===== config.mk =====
export PLATFORM = ihp-sg13g2
export DESIGN_NAME = stall_controller_flat
export DESIGN_NICKNAME = d
export VERILOG_FILES = /design/src/rtl/stall_controller_if.sv /design/src/rtl/stall_controller.sv /design/src/flat_wrapper.sv
export SDC_FILE = /design/constraint.sdc
export NUM_CORES = 1
export LEC_CHECK = 0
export BUFFER_PORTS_ARGS = -buffer_cell sg13g2_buf_2
export CAP_MARGIN = 20
export CORE_MARGIN = 20
export CORE_UTILIZATION = 40
export CTS_BUF_LIST = sg13g2_buf_4
export CTS_CLUSTER_SIZE = 4
export DETAILED_ROUTE_END_ITERATION = 10
export SYNTH_ARGS = -nofsm -noshare
export SYNTH_HDL_FRONTEND = slang
export SYNTH_SLANG_ARGS = --single-unit

===== constraint.sdc =====
create_clock -name CLK -period 1.2 [get_ports CLK]
set_input_delay 0.24 -clock CLK [delete_from_list [all_inputs] [get_ports CLK]]
set_output_delay 0.24 -clock CLK [all_outputs]
set_load 0.01 [all_outputs]

===== src/rtl/stall_controller_if.sv =====
// stall_controller_if: hazard-side request and pipeline-control bus for stall_controller
//   Stall, BranchTaken_D, Halt_D                   requests from hazard detect / decode
//   PCWriteEN, IFIDWriteEN, IFIDFlush, IDEXFlush   pipeline register controls
//   Halted, Watchdog, StallCount                   status and performance counter
interface stall_controller_if #(parameter int COUNT_W = 32);
    logic               Stall;
    logic               BranchTaken_D;
    logic               Halt_D;
    logic               PCWriteEN;
    logic               IFIDWriteEN;
    logic               IFIDFlush;
    logic               IDEXFlush;
    logic               Halted;
    logic               Watchdog;
    logic [COUNT_W-1:0] StallCount;
    modport master (
        output Stall, BranchTaken_D, Halt_D,
        input  PCWriteEN, IFIDWriteEN, IFIDFlush, IDEXFlush, Halted, Watchdog, StallCount
    );
    modport slave (
        input  Stall, BranchTaken_D, Halt_D,
        output PCWriteEN, IFIDWriteEN, IFIDFlush, IDEXFlush, Halted, Watchdog, StallCount
    );
endinterface


===== src/rtl/stall_controller.sv =====
// stall_controller: resolves stall/branch/halt priority into pipeline write-enables and flushes
//   CLK, RESET  clock and synchronous active-high reset
//   bus         slave side of stall_controller_if (requests in, controls and status out)
module stall_controller #(
    parameter int COUNT_W      = 32,
    parameter int MAX_STALL    = 16,
    parameter int DRAIN_CYCLES = 3
) (
    input logic               CLK,
    input logic               RESET,
    stall_controller_if.slave bus
);
    typedef enum logic [1:0] {RUN, STALL, DRAIN, HALTED} state_t;
    state_t             state;
    logic [7:0]         consec;
    logic [7:0]         consec_nx;
    logic [3:0]         drain;
    logic               wd;
    logic [COUNT_W-1:0] count;
    logic               active;
    assign active    = (state == RUN) || (state == STALL);
    assign consec_nx = (consec == 8'hFF) ? consec : consec + 8'd1;
    // Controls are Mealy so a stall request freezes the front end in the same cycle.
    assign bus.PCWriteEN   = !RESET && active && !bus.Stall && !bus.Halt_D;
    assign bus.IFIDWriteEN = !RESET && active && !bus.Stall;
    assign bus.IFIDFlush   = RESET || !active || (!bus.Stall && (bus.Halt_D || bus.BranchTaken_D));
    assign bus.IDEXFlush   = RESET || !active || bus.Stall;
    assign bus.Halted      = !RESET && (state == HALTED);
    assign bus.Watchdog    = !RESET && wd;
    assign bus.StallCount  = count;
    always_ff @(posedge CLK) begin
        if (RESET) begin
            state  <= RUN;
            consec <= '0;
            drain  <= '0;
            wd     <= 1'b0;
            count  <= '0;
        end else begin
            case (state)
                RUN, STALL: begin
                    if (bus.Stall) begin
                        state  <= STALL;
                        consec <= consec_nx;
                        if (consec_nx == 8'(MAX_STALL)) wd <= 1'b1;
                        if (count != '1) count <= count + COUNT_W'(1);
                    end else begin
                        consec <= '0;
                        if (bus.Halt_D) begin
                            state <= DRAIN;
                            drain <= 4'(DRAIN_CYCLES - 1);
                        end else begin
                            state <= RUN;
                        end
                    end
                end
                DRAIN: begin
                    if (drain == 4'd0) state <= HALTED;
                    else drain <= drain - 4'd1;
                end
                default: state <= HALTED;
            endcase
        end
    end
endmodule


===== src/flat_wrapper.sv =====
// flat-port wrapper written by rule: the top's interface ports become plain ports
module stall_controller_flat 
#(
    parameter int COUNT_W      = 32,
    parameter int MAX_STALL    = 16,
    parameter int DRAIN_CYCLES = 3
)
  (CLK, RESET, bus_Stall, bus_BranchTaken_D, bus_Halt_D, bus_PCWriteEN, bus_IFIDWriteEN, bus_IFIDFlush, bus_IDEXFlush, bus_Halted, bus_Watchdog, bus_StallCount);
  stall_controller_if #(.COUNT_W(COUNT_W)) bus_i ();
  input logic CLK;
  input logic RESET;
  input wire logic [$bits(bus_i.Stall)-1:0] bus_Stall;
  input wire logic [$bits(bus_i.BranchTaken_D)-1:0] bus_BranchTaken_D;
  input wire logic [$bits(bus_i.Halt_D)-1:0] bus_Halt_D;
  output wire logic [$bits(bus_i.PCWriteEN)-1:0] bus_PCWriteEN;
  output wire logic [$bits(bus_i.IFIDWriteEN)-1:0] bus_IFIDWriteEN;
  output wire logic [$bits(bus_i.IFIDFlush)-1:0] bus_IFIDFlush;
  output wire logic [$bits(bus_i.IDEXFlush)-1:0] bus_IDEXFlush;
  output wire logic [$bits(bus_i.Halted)-1:0] bus_Halted;
  output wire logic [$bits(bus_i.Watchdog)-1:0] bus_Watchdog;
  output wire logic [$bits(bus_i.StallCount)-1:0] bus_StallCount;
  assign bus_i.Stall = bus_Stall;
  assign bus_i.BranchTaken_D = bus_BranchTaken_D;
  assign bus_i.Halt_D = bus_Halt_D;
  assign bus_PCWriteEN = bus_i.PCWriteEN;
  assign bus_IFIDWriteEN = bus_i.IFIDWriteEN;
  assign bus_IFIDFlush = bus_i.IFIDFlush;
  assign bus_IDEXFlush = bus_i.IDEXFlush;
  assign bus_Halted = bus_i.Halted;
  assign bus_Watchdog = bus_i.Watchdog;
  assign bus_StallCount = bus_i.StallCount;
  stall_controller #(.COUNT_W(COUNT_W), .MAX_STALL(MAX_STALL), .DRAIN_CYCLES(DRAIN_CYCLES)) u_core (.CLK(CLK), .RESET(RESET), .bus(bus_i));
endmodule

Word-level counts from Yosys, hierarchy flattened:

Index checks and enable logic that the tools add are counted.

* equality and inequality tests: 10
* mux-type cells: 10
* reduce and logical (&&, ||, !) cells: 22
* $add $sub $neg: 3

Operator list (number)
* $add A32 B1 Y32 const B: 1
* $ne A32 B32 Y1 const B: 1
* $mux W8: 2
* $mux W4: 3
* $add A8 B1 Y8 const B: 1
* $eq A8 B5 Y1 const B: 1
* $eq A8 B8 Y1 const B: 1
* $pmux W4 S2: 1
* $logic_and A1 B1 Y1: 6
* $mux W2: 3
* $ne A2 B2 Y1 const B: 3
* $reduce_and A3 Y1: 2
* $logic_or A1 B1 Y1: 5
* $eq A2 B2 Y1 const B: 2
* $logic_not A1 Y1: 4
* $logic_not A4 Y1: 1
* $pmux W2 S2: 1
* $reduce_and A4 Y1: 1
* $sub A4 B1 Y4 const B: 1
* $eq A2 B1 Y1 const B: 1
* $logic_not A2 Y1: 1
* $ne A2 B1 Y1 const B: 1
* $reduce_bool A2 Y1: 1
* $reduce_or A2 Y1: 1

* output and inout port bits: 38
* bits in registers: 47
* input port bits: 5

Logic depth before layout (Yosys ltp):

Gate-level depths: netlist of the first run.

* word-level depth: 5
* mapped depth: 7

Least setup slack after synthesis of the first run:

Ideal clock, no wire load.

* kind: register to register
* start point: register u_core.count[14], in the netlist u_core.bus.StallCount[14]
* end point: register u_core.count[30], in the netlist u_core.bus.StallCount[30]
* library setup time: 0.126 ns
* stages on the path, launching flop included: 6
* arrival time: 1.191 ns
* setup slack: -0.116 ns
* path through: dfrbpq_1 -> and4_2 -> nand4_1 -> nor4_2 -> and4_1 -> nor3_1

* word-level cells in the longest chain between the ends: 2
* elaborated cells on any way between the ends: 3
* those cells by class: 1 x add/sub; 1 x eq/ne; 1 x reduce/logical

RTL lines
* start: declaration: line stall_controller.sv:19 `logic [COUNT_W-1:0] count;`
* start signal: assignment: line stall_controller.sv:45 `if (count != '1) count <= count + COUNT_W'(1);`
* parallel branches: the longest is 2 deep, another holds $add A32 B1 Y32

Parallel ways; which one is timed is not known.
A chain may end at the register's enable or synchronous reset.

Worst setup path in the final report of the first run:

* start point: register u_core.count[11], in the netlist u_core.bus.StallCount[11]
* end point: register u_core.count[27], in the netlist u_core.bus.StallCount[27]

The elaborated chain is that of the path after synthesis.

==> results of run 1 <==
-- power breakdown --
part / internal [mW] / total, mW / switching [mW]
combinational: 0.0474 / 0.131 / 0.0834
sequential: 2.13 / 2.14 / 0.00852
clock: 0.294 / 0.662 / 0.368
-- kinds of logic after synthesis --
family                    Yosys count
AOI/OAI and AO/OA                  52
and+or+nand+nor                   154
buffers and inverters              24
muxes                               9
other                               1
xor gates and xnor gates            3
DFF                                47
-- layout make-up --
type / instances / area (sq um) / share of cell area, %
sequential: 47 / 2340 / 36.3
multi-input combinational: 218 / 2310 / 36.0
timing repair buffer: 139 / 1190 / 18.6
tie: 47 / 341 / 5.30
clock buffer: 9 / 131 / 2.03
inverter: 15 / 81.6 / 1.27
clock inverter: 7 / 38.1 / 0.592
-- placed cells by master (no fill, tap or decap) --
cell	netlist	layout
nand3b_1	2	2
inv_1	15	22
nand2b_1	5	5
a22oi_1	2	2
mux2_1	9	9
a21oi_2	0	4
and4_2	1	3
or3_1	8	8
a221oi_1	1	1
nor2_1	36	31
nor2b_1	13	13
dfrbpq_2	0	18
nand2_2	0	2
nor4_2	1	5
buf_2	2	55
tiehi	1	47
o21ai_1	18	18
or4_1	1	1
buf_4	0	14
and4_1	6	4
buf_8	0	3
nor2b_2	1	1
nor2_2	1	6
or2_1	5	5
nand2_1	13	11
buf_1	7	76
nand3_1	10	10
nor3_2	0	9
and3_1	6	6
nor4_1	7	3
xnor2_1	3	3
dfrbpq_1	47	29
and2_1	4	4
a21oi_1	31	27
nand4_1	13	13
nor3_1	21	12
-- cell usage after synthesis (all sizes together) --
master	n
nor2	37
nor4	8
or4	1
a22oi	2
nand4	13
nand2b	5
nand3b	2
mux2	9
nor3	21
a221oi	1
and2	4
tiehi	1
xnor2	3
inv	15
buf	9
nand3	10
or2	5
nand2	13
nor2b	14
or3	8
a21oi	31
and4	7
dfrbpq	47
o21ai	18
and3	6
-- flip-flops by register name (all words and copies together), names as in the netlist --
| signal | count |
|---|---|
| u_core.bus.StallCount | 32 |
| u_core.consec | 8 |
| u_core.drain | 4 |
| u_core.state | 2 |
| u_core.wd | 1 |
-- what timing repair did --
action | in CTS | in global routing
cloned | 0 | 0
setup buffers | 7 | 14
resized for setup | 6 | 31
setup endpoints to repair | 17 | 31
pin swaps | 8 | 19
-- worst paths after layout --
path	end	cells past startpoint
worst min register to register	u_core.wd$_SDFFE_PP0P_	2
worst min-delay path	u_core.state[1]$_SDFFE_PP0P_	3
worst max register to register	u_core.bus.StallCount[27]$_SDFFE_PP0P_	8
worst max-delay path	u_core.bus.StallCount[27]$_SDFFE_PP0P_	8
-- per-stage QoR --
step	power (mW)	area, sq um
after floorplan	2.25	5000
final	2.93	6430
after CTS	2.96	6160
after detailed placement	2.30	5910
after global routing	3.04	6430
after global placement	2.29	5910
-- layer usage --
layer | part of all wire, % | routed length [microns] | GRT usage, % | vias up
Metal2 | 56 | 5460 | 15.5 | 1168
Metal4 | 1.8 | 173 | 0 | 0
Metal5 | 0 | 0 | 0 | -
Metal1 | - | - | - | 1404
Metal3 | 42 | 4110 | 9.49 | 43
-- worst max-delay path, delay by kind of cell (launching register included) --
kind | cells | cell delay (ns)
and+or+nand+nor | 4 | 0.47
AOI/OAI and AO/OA | 1 | 0.13
DFF | 1 | 0.19
buffers and inverters | 3 | 0.29
==> flow_summary.toml, run 1 <==
[outcome]
status = "complete, but fails checks"
violations = "setup timing"

[clock_network]
ctsHoldBuffers = 0
htree_levels = 3
worstSkewPairLatency_ns = 0.24
clk_pin_slew_ns = 0.05
clockBufferDepth = 2
cts_buffers = 9
cts_root_buffer = "buf_4"
cts_tree = "done"
clock-sinks = 47

[sta]
relSlewSlack_pct = 92.1
fin_setup_tns_ns = -0.0221
grt_setup_unrepaired = "yes"
tightest_slew_ns = 0.197
final_max_slew_viol_count = 0
post-route-period-util_pct = 101
period_needed_ns = 1.22
finalSetupViolCount = 2
drv_fanout = 0
hold_viol = 0
max_freq_ghz = 0.822
holdWs_ns = 0.228
clock_skew_ns = 0.00822
final.setup.worst_slack_ns = -0.0160

[worst_setup_path]
critical-path-slowest-cell = "dfrbpq_1"
path_cells = "nand3_1 > buf_4 > buf_1 > or2_1 > buf_2 > nor3_1 > a21oi_1 > nor3_2"
rrSetupSlack_ns = -0.02
crit_path_start = "u_core.bus.StallCount[11]$_SDFFE_PP0P_"
cp.arrival_ns = 1.32
start_kind = "flop"
critical_path_class = "flop to flop"
reg2reg_from = "u_core.bus.StallCount[11]$_SDFFE_PP0P_"
cp_slowest_stage_delay_ns = 0.19
worstPathRequired_ns = 1.30
end_kind = "flop"
worstPathMaxFanout = 4

[yosys]
synth-seq-cells = 47
synth_compound_area_share_pct = 10.4
yosys.area_share.xor_xnor_pct = 0.944
synth_cells = 290
synth_seq_area_share_pct = 49.9
yosysTopAreaCellShare_pct = 49.9
syn_area_per_cell_sq_um = 15.9
yosysTopAreaCell = "dfrbpq_1"
synth_comb_area_leader = "simple AND/OR/NAND/NOR gates"
syn_area_sq_um = 4610
synth_area_leaders = "dfrbpq_1 (50%), a21oi_1 (6.1%), nor2_1 (5.7%)"
synth_cell_types = 30
yosys_warnings = 1
synthMuxAreaShare_pct = 3.54
yosys.area_share.simple_pct = 31.8

[global_route]
gr-total-overflow = 0
grt_pass1_wl_microns = 14900
grt_max_degree = 9
antenna_found_initial = 0
grt_usage_pct = 6.05
grt_pass1_vias = 2534

[placed_design]
place_ws_ns = -0.0811
port_buffers = 42
dp_hpwl_microns = 7310
placedCellCount = 445
gp_congestion = 0.514

[drt]
vias_per_cell = 5.43
vias = 2615
drt_iter0_markers = 122
remaining_drc_errors = 0
wl_microns = 9740
final_antenna_net_count = 0
wl_per_cell_microns = 20.2
first_pass_iters = 4

[layout]
final_cells = 482
fin_nets = 482
postLayoutCoreUtil_pct = 58.9
nFillCells = 617
area_growth_pct = 39.4
drive_gt1_share_pct = 24.9
diodes = 0

[floorplan]
core_area_sq_um = 10900
fp-row-count = 27
initial_utilization_pct = 42.2
io-pin-count = 43
die-area_sq_um = 21700
die_h_microns = 147
nWellTaps = 0
die_w_microns = 147

[power_and_ir_drop]
peakVddDrop_v = 0.00673
leakage_nw = 304
power.density_nw_per_um2 = 456

[hold_path]
worstHoldPathType = "input port to flop"
hp-start = "bus_Halt_D"

[job]
cap_violations = 0
Note: power is estimated with default switching activity, not from simulation.
==> run 2, diff against run 1 <==
--- a/config.mk
+++ b/config.mk
@@ -11,3 +11,3 @@
 export CORE_UTILIZATION = 40
-export CTS_BUF_LIST = sg13g2_buf_4
+export CTS_BUF_LIST = sg13g2_buf_2 sg13g2_buf_4 sg13g2_buf_8
 export CTS_CLUSTER_SIZE = 4
==> constraint.sdc (replaced) <==
create_clock -name CLK -period 1.2 [get_ports CLK]
set_input_delay 0.12 -clock CLK [delete_from_list [all_inputs] [get_ports CLK]]
set_output_delay 0.12 -clock CLK [all_outputs]
set_load 0.01 [all_outputs]
==> flow_summary.toml, run 2 (synthesized netlist as in run 1, its figures left out) <==
[layout]
drive_gt1_share_pct = 27.5
final_cell_mix = "buf_1 (76), buf_2 (69), tiehi (47)"
fin_nets = 487
final_common_cell = "buf_1"
area_growth_pct = 41.0
largest_reg_flops = 32
final_area_sq_um = 6510
nFillCells = 627
diodes = 0

[sta]
grt_setup_unrepaired = "yes"
clock_skew_ns = 0.0107
finalSetupViolCount = 16
relSlewSlack_pct = 92.7
tightest_slew_ns = 0.183
post-route-period-util_pct = 104
final_max_slew_viol_count = 0
fin_setup_tns_ns = -0.344
holdWs_ns = 0.0384
hold_viol = 0
max_freq_ghz = 0.797
drv_fanout = 0
final.setup.worst_slack_ns = -0.0540
period_needed_ns = 1.25

[global_route]
grt_pass1_vias = 2544
grt_pass1_wl_microns = 15400
gr-total-overflow = 0
antenna_found_initial = 0
grt_max_degree = 9
grt_usage_pct = 6.15

[job]
cap_violations = 0

[floorplan]
die_h_microns = 147
die_w_microns = 147
initial_utilization_pct = 42.2
io-pin-count = 43
die-area_sq_um = 21700
fp-row-count = 27
core_area_sq_um = 10900
nWellTaps = 0

[worst_setup_path]
worstPathRequired_ns = 1.32
critical_path_buf_inv_count = 3
end_kind = "flop"
critPathTopFamily = "simple AND/OR/NAND/NOR gates"
crit_path_start = "u_core.bus.StallCount[4]$_SDFFE_PP0P_"
cpMostUsedCell = "buf_2"
reg2reg_from = "u_core.bus.StallCount[4]$_SDFFE_PP0P_"
worstPathMaxFanout = 6
critical-path-slowest-cell = "dfrbpq_2"
critical_path_class = "flop to flop"
path_cells = "and3_1 > buf_2 > nand4_1 > buf_2 > nor4_2 > buf_2 > and4_1 > nor3_2"
start_kind = "flop"
cp_slowest_stage_delay_ns = 0.20
cp.arrival_ns = 1.37

[outcome]
status = "complete, but fails checks"
violations = "setup timing"

[clock_network]
cts_tree = "done"
worstSkewPairLatency_ns = 0.23
htree_levels = 3
ctsHoldBuffers = 0
clockBufferDepth = 2
clk_pin_slew_ns = 0.05
clock-sinks = 47
cts_buffers = 9
cts_root_buffer = "buf_4"

[power_and_ir_drop]
peakVddDrop_v = 0.00382
total_power_mw = 3.02
leakage_nw = 300
power.density_nw_per_um2 = 464

[drt]
drt_iter0_markers = 193
wl_microns = 10000
final_antenna_net_count = 0
wl_per_cell_microns = 20.6
first_pass_iters = 4
vias = 2618
remaining_drc_errors = 0
vias_per_cell = 5.38

[hold_path]
worstHoldPathType = "input port to flop"
hp-start = "RESET"

[placed_design]
port_buffers = 42
gp_congestion = 0.515
placed_area_sq_um = 5830
dp_hpwl_microns = 7330
-- run 2: path summary, 6_finish.rpt --
| check | to | slack (ns) | depth (start not counted) |
|---|---|---|---|
| worst max register to register | u_core.bus.StallCount[30]$_SDFFE_PP0P_ | -0.05 | 8 |
| worst min-delay path | u_core.bus.StallCount[9]$_SDFFE_PP0P_ | 0.04 | 2 |
| worst max-delay path | u_core.bus.StallCount[30]$_SDFFE_PP0P_ | -0.05 | 8 |
| worst min register to register | u_core.drain[3]$_SDFFE_PP0P_ | 0.29 | 2 |
-- run 2: area by class of cell --
cell class	count	area (sq um)	share of cell area, %
Clock buffer	15	185	2.84
Clock inverter	1	5.44	0.0837
Inverter	15	81.6	1.25
Multi-Input combinational cell	218	2340	35.9
Sequential cell	47	2330	35.9
Tie cell	47	341	5.24
Timing Repair Buffer	144	1220	18.8
-- run 2: stage by stage --
stage	instances	util (%)	worst slack, ns
after CTS	465	56.7	-0.0270
after global routing	487	59.6	-0.157
after global placement	439	53.4	-0.0259
final	487	59.6	-0.0540
after detailed placement	439	53.4	-0.0541
after floorplan	336	-	-0.0647
-- run 2: worst reg2reg max path, delay by kind of cell (launching register included) --
| family | cells | stage delay, ns |
|---|---|---|
| buffers and inverters | 3 | 0.35 |
| DFF | 1 | 0.20 |
| and+or+nand+nor | 5 | 0.58 |
-- run 2: metal layers --
metal   GRT usage (%)  vias to the layer above  routed length, microns
Metal5              0                        -                       0
Metal2           15.9                     1156                    5560
Metal1              -                     1415                       -
Metal3           9.47                       47                    4140
Metal4         0.0214                        0                     318
-- run 2: what timing repair did --
item,CTS,global route
endpoints found under the setup margin,26,35
setup buffers,10,22
resized for setup,13,31
pin swaps,10,27
-- run 2: power breakdown --
part           internal [mW]  switching, mW
sequential              2.13        0.00865
combinational         0.0476         0.0837
clock                  0.374          0.374
==> run 3, diff against run 2 <==
Settings changed: ABC_AREA set to 1, RECOVER_POWER set to 100.
==> flow_summary.toml, run 3 <==
[sta]
drv_fanout = 0
finalSetupViolCount = 32
final_max_slew_viol_count = 0
relSlewSlack_pct = 91.7
final.setup.worst_slack_ns = -0.259
hold_viol = 0
clock_skew_ns = 0.00753
post-route-period-util_pct = 122
fin_setup_tns_ns = -6.52
tightest_slew_ns = 0.208
max_freq_ghz = 0.685
grt_setup_unrepaired = "yes"
period_needed_ns = 1.46

[clock_network]
cts_tree = "done"
worstSkewPairLatency_ns = 0.23
htree_levels = 3
clk_pin_slew_ns = 0.05
cts_buffers = 9
clockBufferDepth = 2
cts_root_buffer = "buf_4"
clock-sinks = 47
ctsHoldBuffers = 0

[placed_design]
place_ws_ns = -0.252
gp_congestion = 0.545
dp_hpwl_microns = 7140
port_buffers = 42
placedCellCount = 481
placed_area_sq_um = 5970

[hold_path]
worstHoldPathType = "input port to flop"

[drt]
metal4WireLength_microns = 322
wl_microns = 9710
final_antenna_net_count = 0
wl_per_cell_microns = 18.6
remaining_drc_errors = 0
vias_per_cell = 5.02
drt_iter0_markers = 186
metal2_length_microns = 5340
vias = 2626
first_pass_iters = 4
metal3_length_microns = 4050

[yosys]
synth_cell_types = 30
syn_area_per_cell_sq_um = 14.4
synth_ff_type = "dfrbpq_1"
yosysTopAreaCellShare_pct = 49.1
syn_area_sq_um = 4690
synth_cells = 325
synth_area_leaders = "dfrbpq_1 (49%), nand2_1 (9.7%), a21oi_1 (7.7%)"
yosys_warnings = 1
yosysTopAreaCell = "dfrbpq_1"
synth_most_common_cell = "nand2_1"
synth-seq-cells = 47
synth_seq_area_share_pct = 49.1
yosys-top-cells-count = "nand2_1 (63), dfrbpq_1 (47), a21oi_1 (40)"

[floorplan]
die-area_sq_um = 22000
nWellTaps = 0
initial_utilization_pct = 42.6
die_w_microns = 148
die_h_microns = 148
fp-row-count = 27
core_area_sq_um = 11000
io-pin-count = 43

[layout]
drive_gt1_share_pct = 26.2
area_growth_pct = 41.5
final_common_cell = "buf_1"
diodes = 0
final_cell_mix = "buf_1 (89), buf_2 (54), nand2_1 (48)"
fin_nets = 523
nFillCells = 630
final_cells = 523
largest_reg_flops = 32
final_area_sq_um = 6640

[outcome]
status = "complete, but fails checks"
violations = "setup timing"

[global_route]
grt_pass1_vias = 2629
gr-total-overflow = 0
grt_pass1_wl_microns = 15600
antenna_found_initial = 0
grt_usage_pct = 6.17
grt_max_degree = 9

[worst_setup_path]
start_kind = "flop"
end_kind = "flop"
cp.arrival_ns = 1.56
worstPathRequired_ns = 1.30
critical_path_class = "flop to flop"
worstPathMaxFanout = 4

[job]
cap_violations = 0

[power_and_ir_drop]
leakage_nw = 300
peakVddDrop_v = 0.00356
power.density_nw_per_um2 = 461
run 3: cell count changes in the layout (fill, tap and decap cells not counted), sizes merged, moves of 5 or more:
cell	delta
nand2	+54
inv	+23
a21oi	+10
mux2	-9
nor2b	-9
nor3	-8
and4	-7
nor4	-7
or3	-7
xnor2	+7
nand4	-5
or2	-5
run 3: worst max-delay path: stages (launching register included):
cell	delay (ns)
dfrbpq_2	0.20
nand2_2	0.06
nor2_2	0.08
buf_2	0.09
nand3_1	0.12
buf_1	0.10
nor2b_2	0.07
nand2_2	0.06
nor2b_2	0.06
nand3_1	0.08
buf_4	0.10
nor2_1	0.07
xnor2_1	0.09
nand2_1	0.08
a21oi_2	0.08
run 3: final timing paths:
kind | startpoint | endpoint | slack (ns) | cells after the start
setup / recovery | u_core.bus.StallCount[0]$_SDFFE_PP0P_ | u_core.bus.StallCount[18]$_SDFFE_PP0P_ | -0.26 | 14
setup reg to reg | u_core.bus.StallCount[0]$_SDFFE_PP0P_ | u_core.bus.StallCount[18]$_SDFFE_PP0P_ | -0.26 | 14
hold reg to reg | u_core.drain[3]$_SDFFE_PP0P_ | u_core.drain[3]$_SDFFE_PP0P_ | 0.29 | 1
hold / removal | bus_Halt_D | u_core.state[1]$_SDFFE_PP0P_ | 0.13 | 3
run 3: layer usage:
metal   track usage (%)  vias up  share of wire [%]
Metal5                0        -                  0
Metal3             9.33       49                 42
Metal1                -     1443                  -
Metal2             16.2     1134                 55
Metal4           0.0212        0                3.3
run 3: timing repair:
item	in CTS	in global routing
gates resized for setup	30	27
endpoints found under the setup margin	35	40
pin swaps	22	24
setup buffers	21	8
run 3: cell families (layout without fill, tap and decap cells):
logic type / count (synthesis) / after routing / share of synthesized area, %
other: 1 / 47 / 0.155
XOR/XNOR: 14 / 14 / 4.33
AO/OA/AOI/OAI: 61 / 61 / 12.0
flip-flops: 47 / 47 / 49.1
buffers and inverters: 49 / 201 / 7.23
AND/OR/NAND/NOR: 153 / 153 / 27.2
run 3: report_power, final:
part | switching [mW] | internal (mW)
registers | 0.00833 | 2.13
logic | 0.119 | 0.0732
clock network | 0.356 | 0.374
total | 0.483 | 2.58
run 3: final cells by class:
type / instances / area [sq um] / share of cell area [%]
inverters: 38 / 212 / 3.20
clock inverters: 1 / 5.44 / 0.0820
tie cells: 47 / 341 / 5.14
flip-flops and latches: 47 / 2310 / 34.8
clock buffers: 15 / 185 / 2.79
repair buffers: 147 / 1310 / 19.8
multi-input cells: 228 / 2280 / 34.3
run 3: through the flow:
stage	utilization [%]	total power [mW]	hold WS, ns
after floorplan	-	2.28	0.262
after global placement	54.2	2.33	0.278
after CTS	58.7	3.09	0.115
after detailed placement	54.2	2.33	0.281
final	60.2	3.06	0.128
after global routing	60.2	3.17	0.136
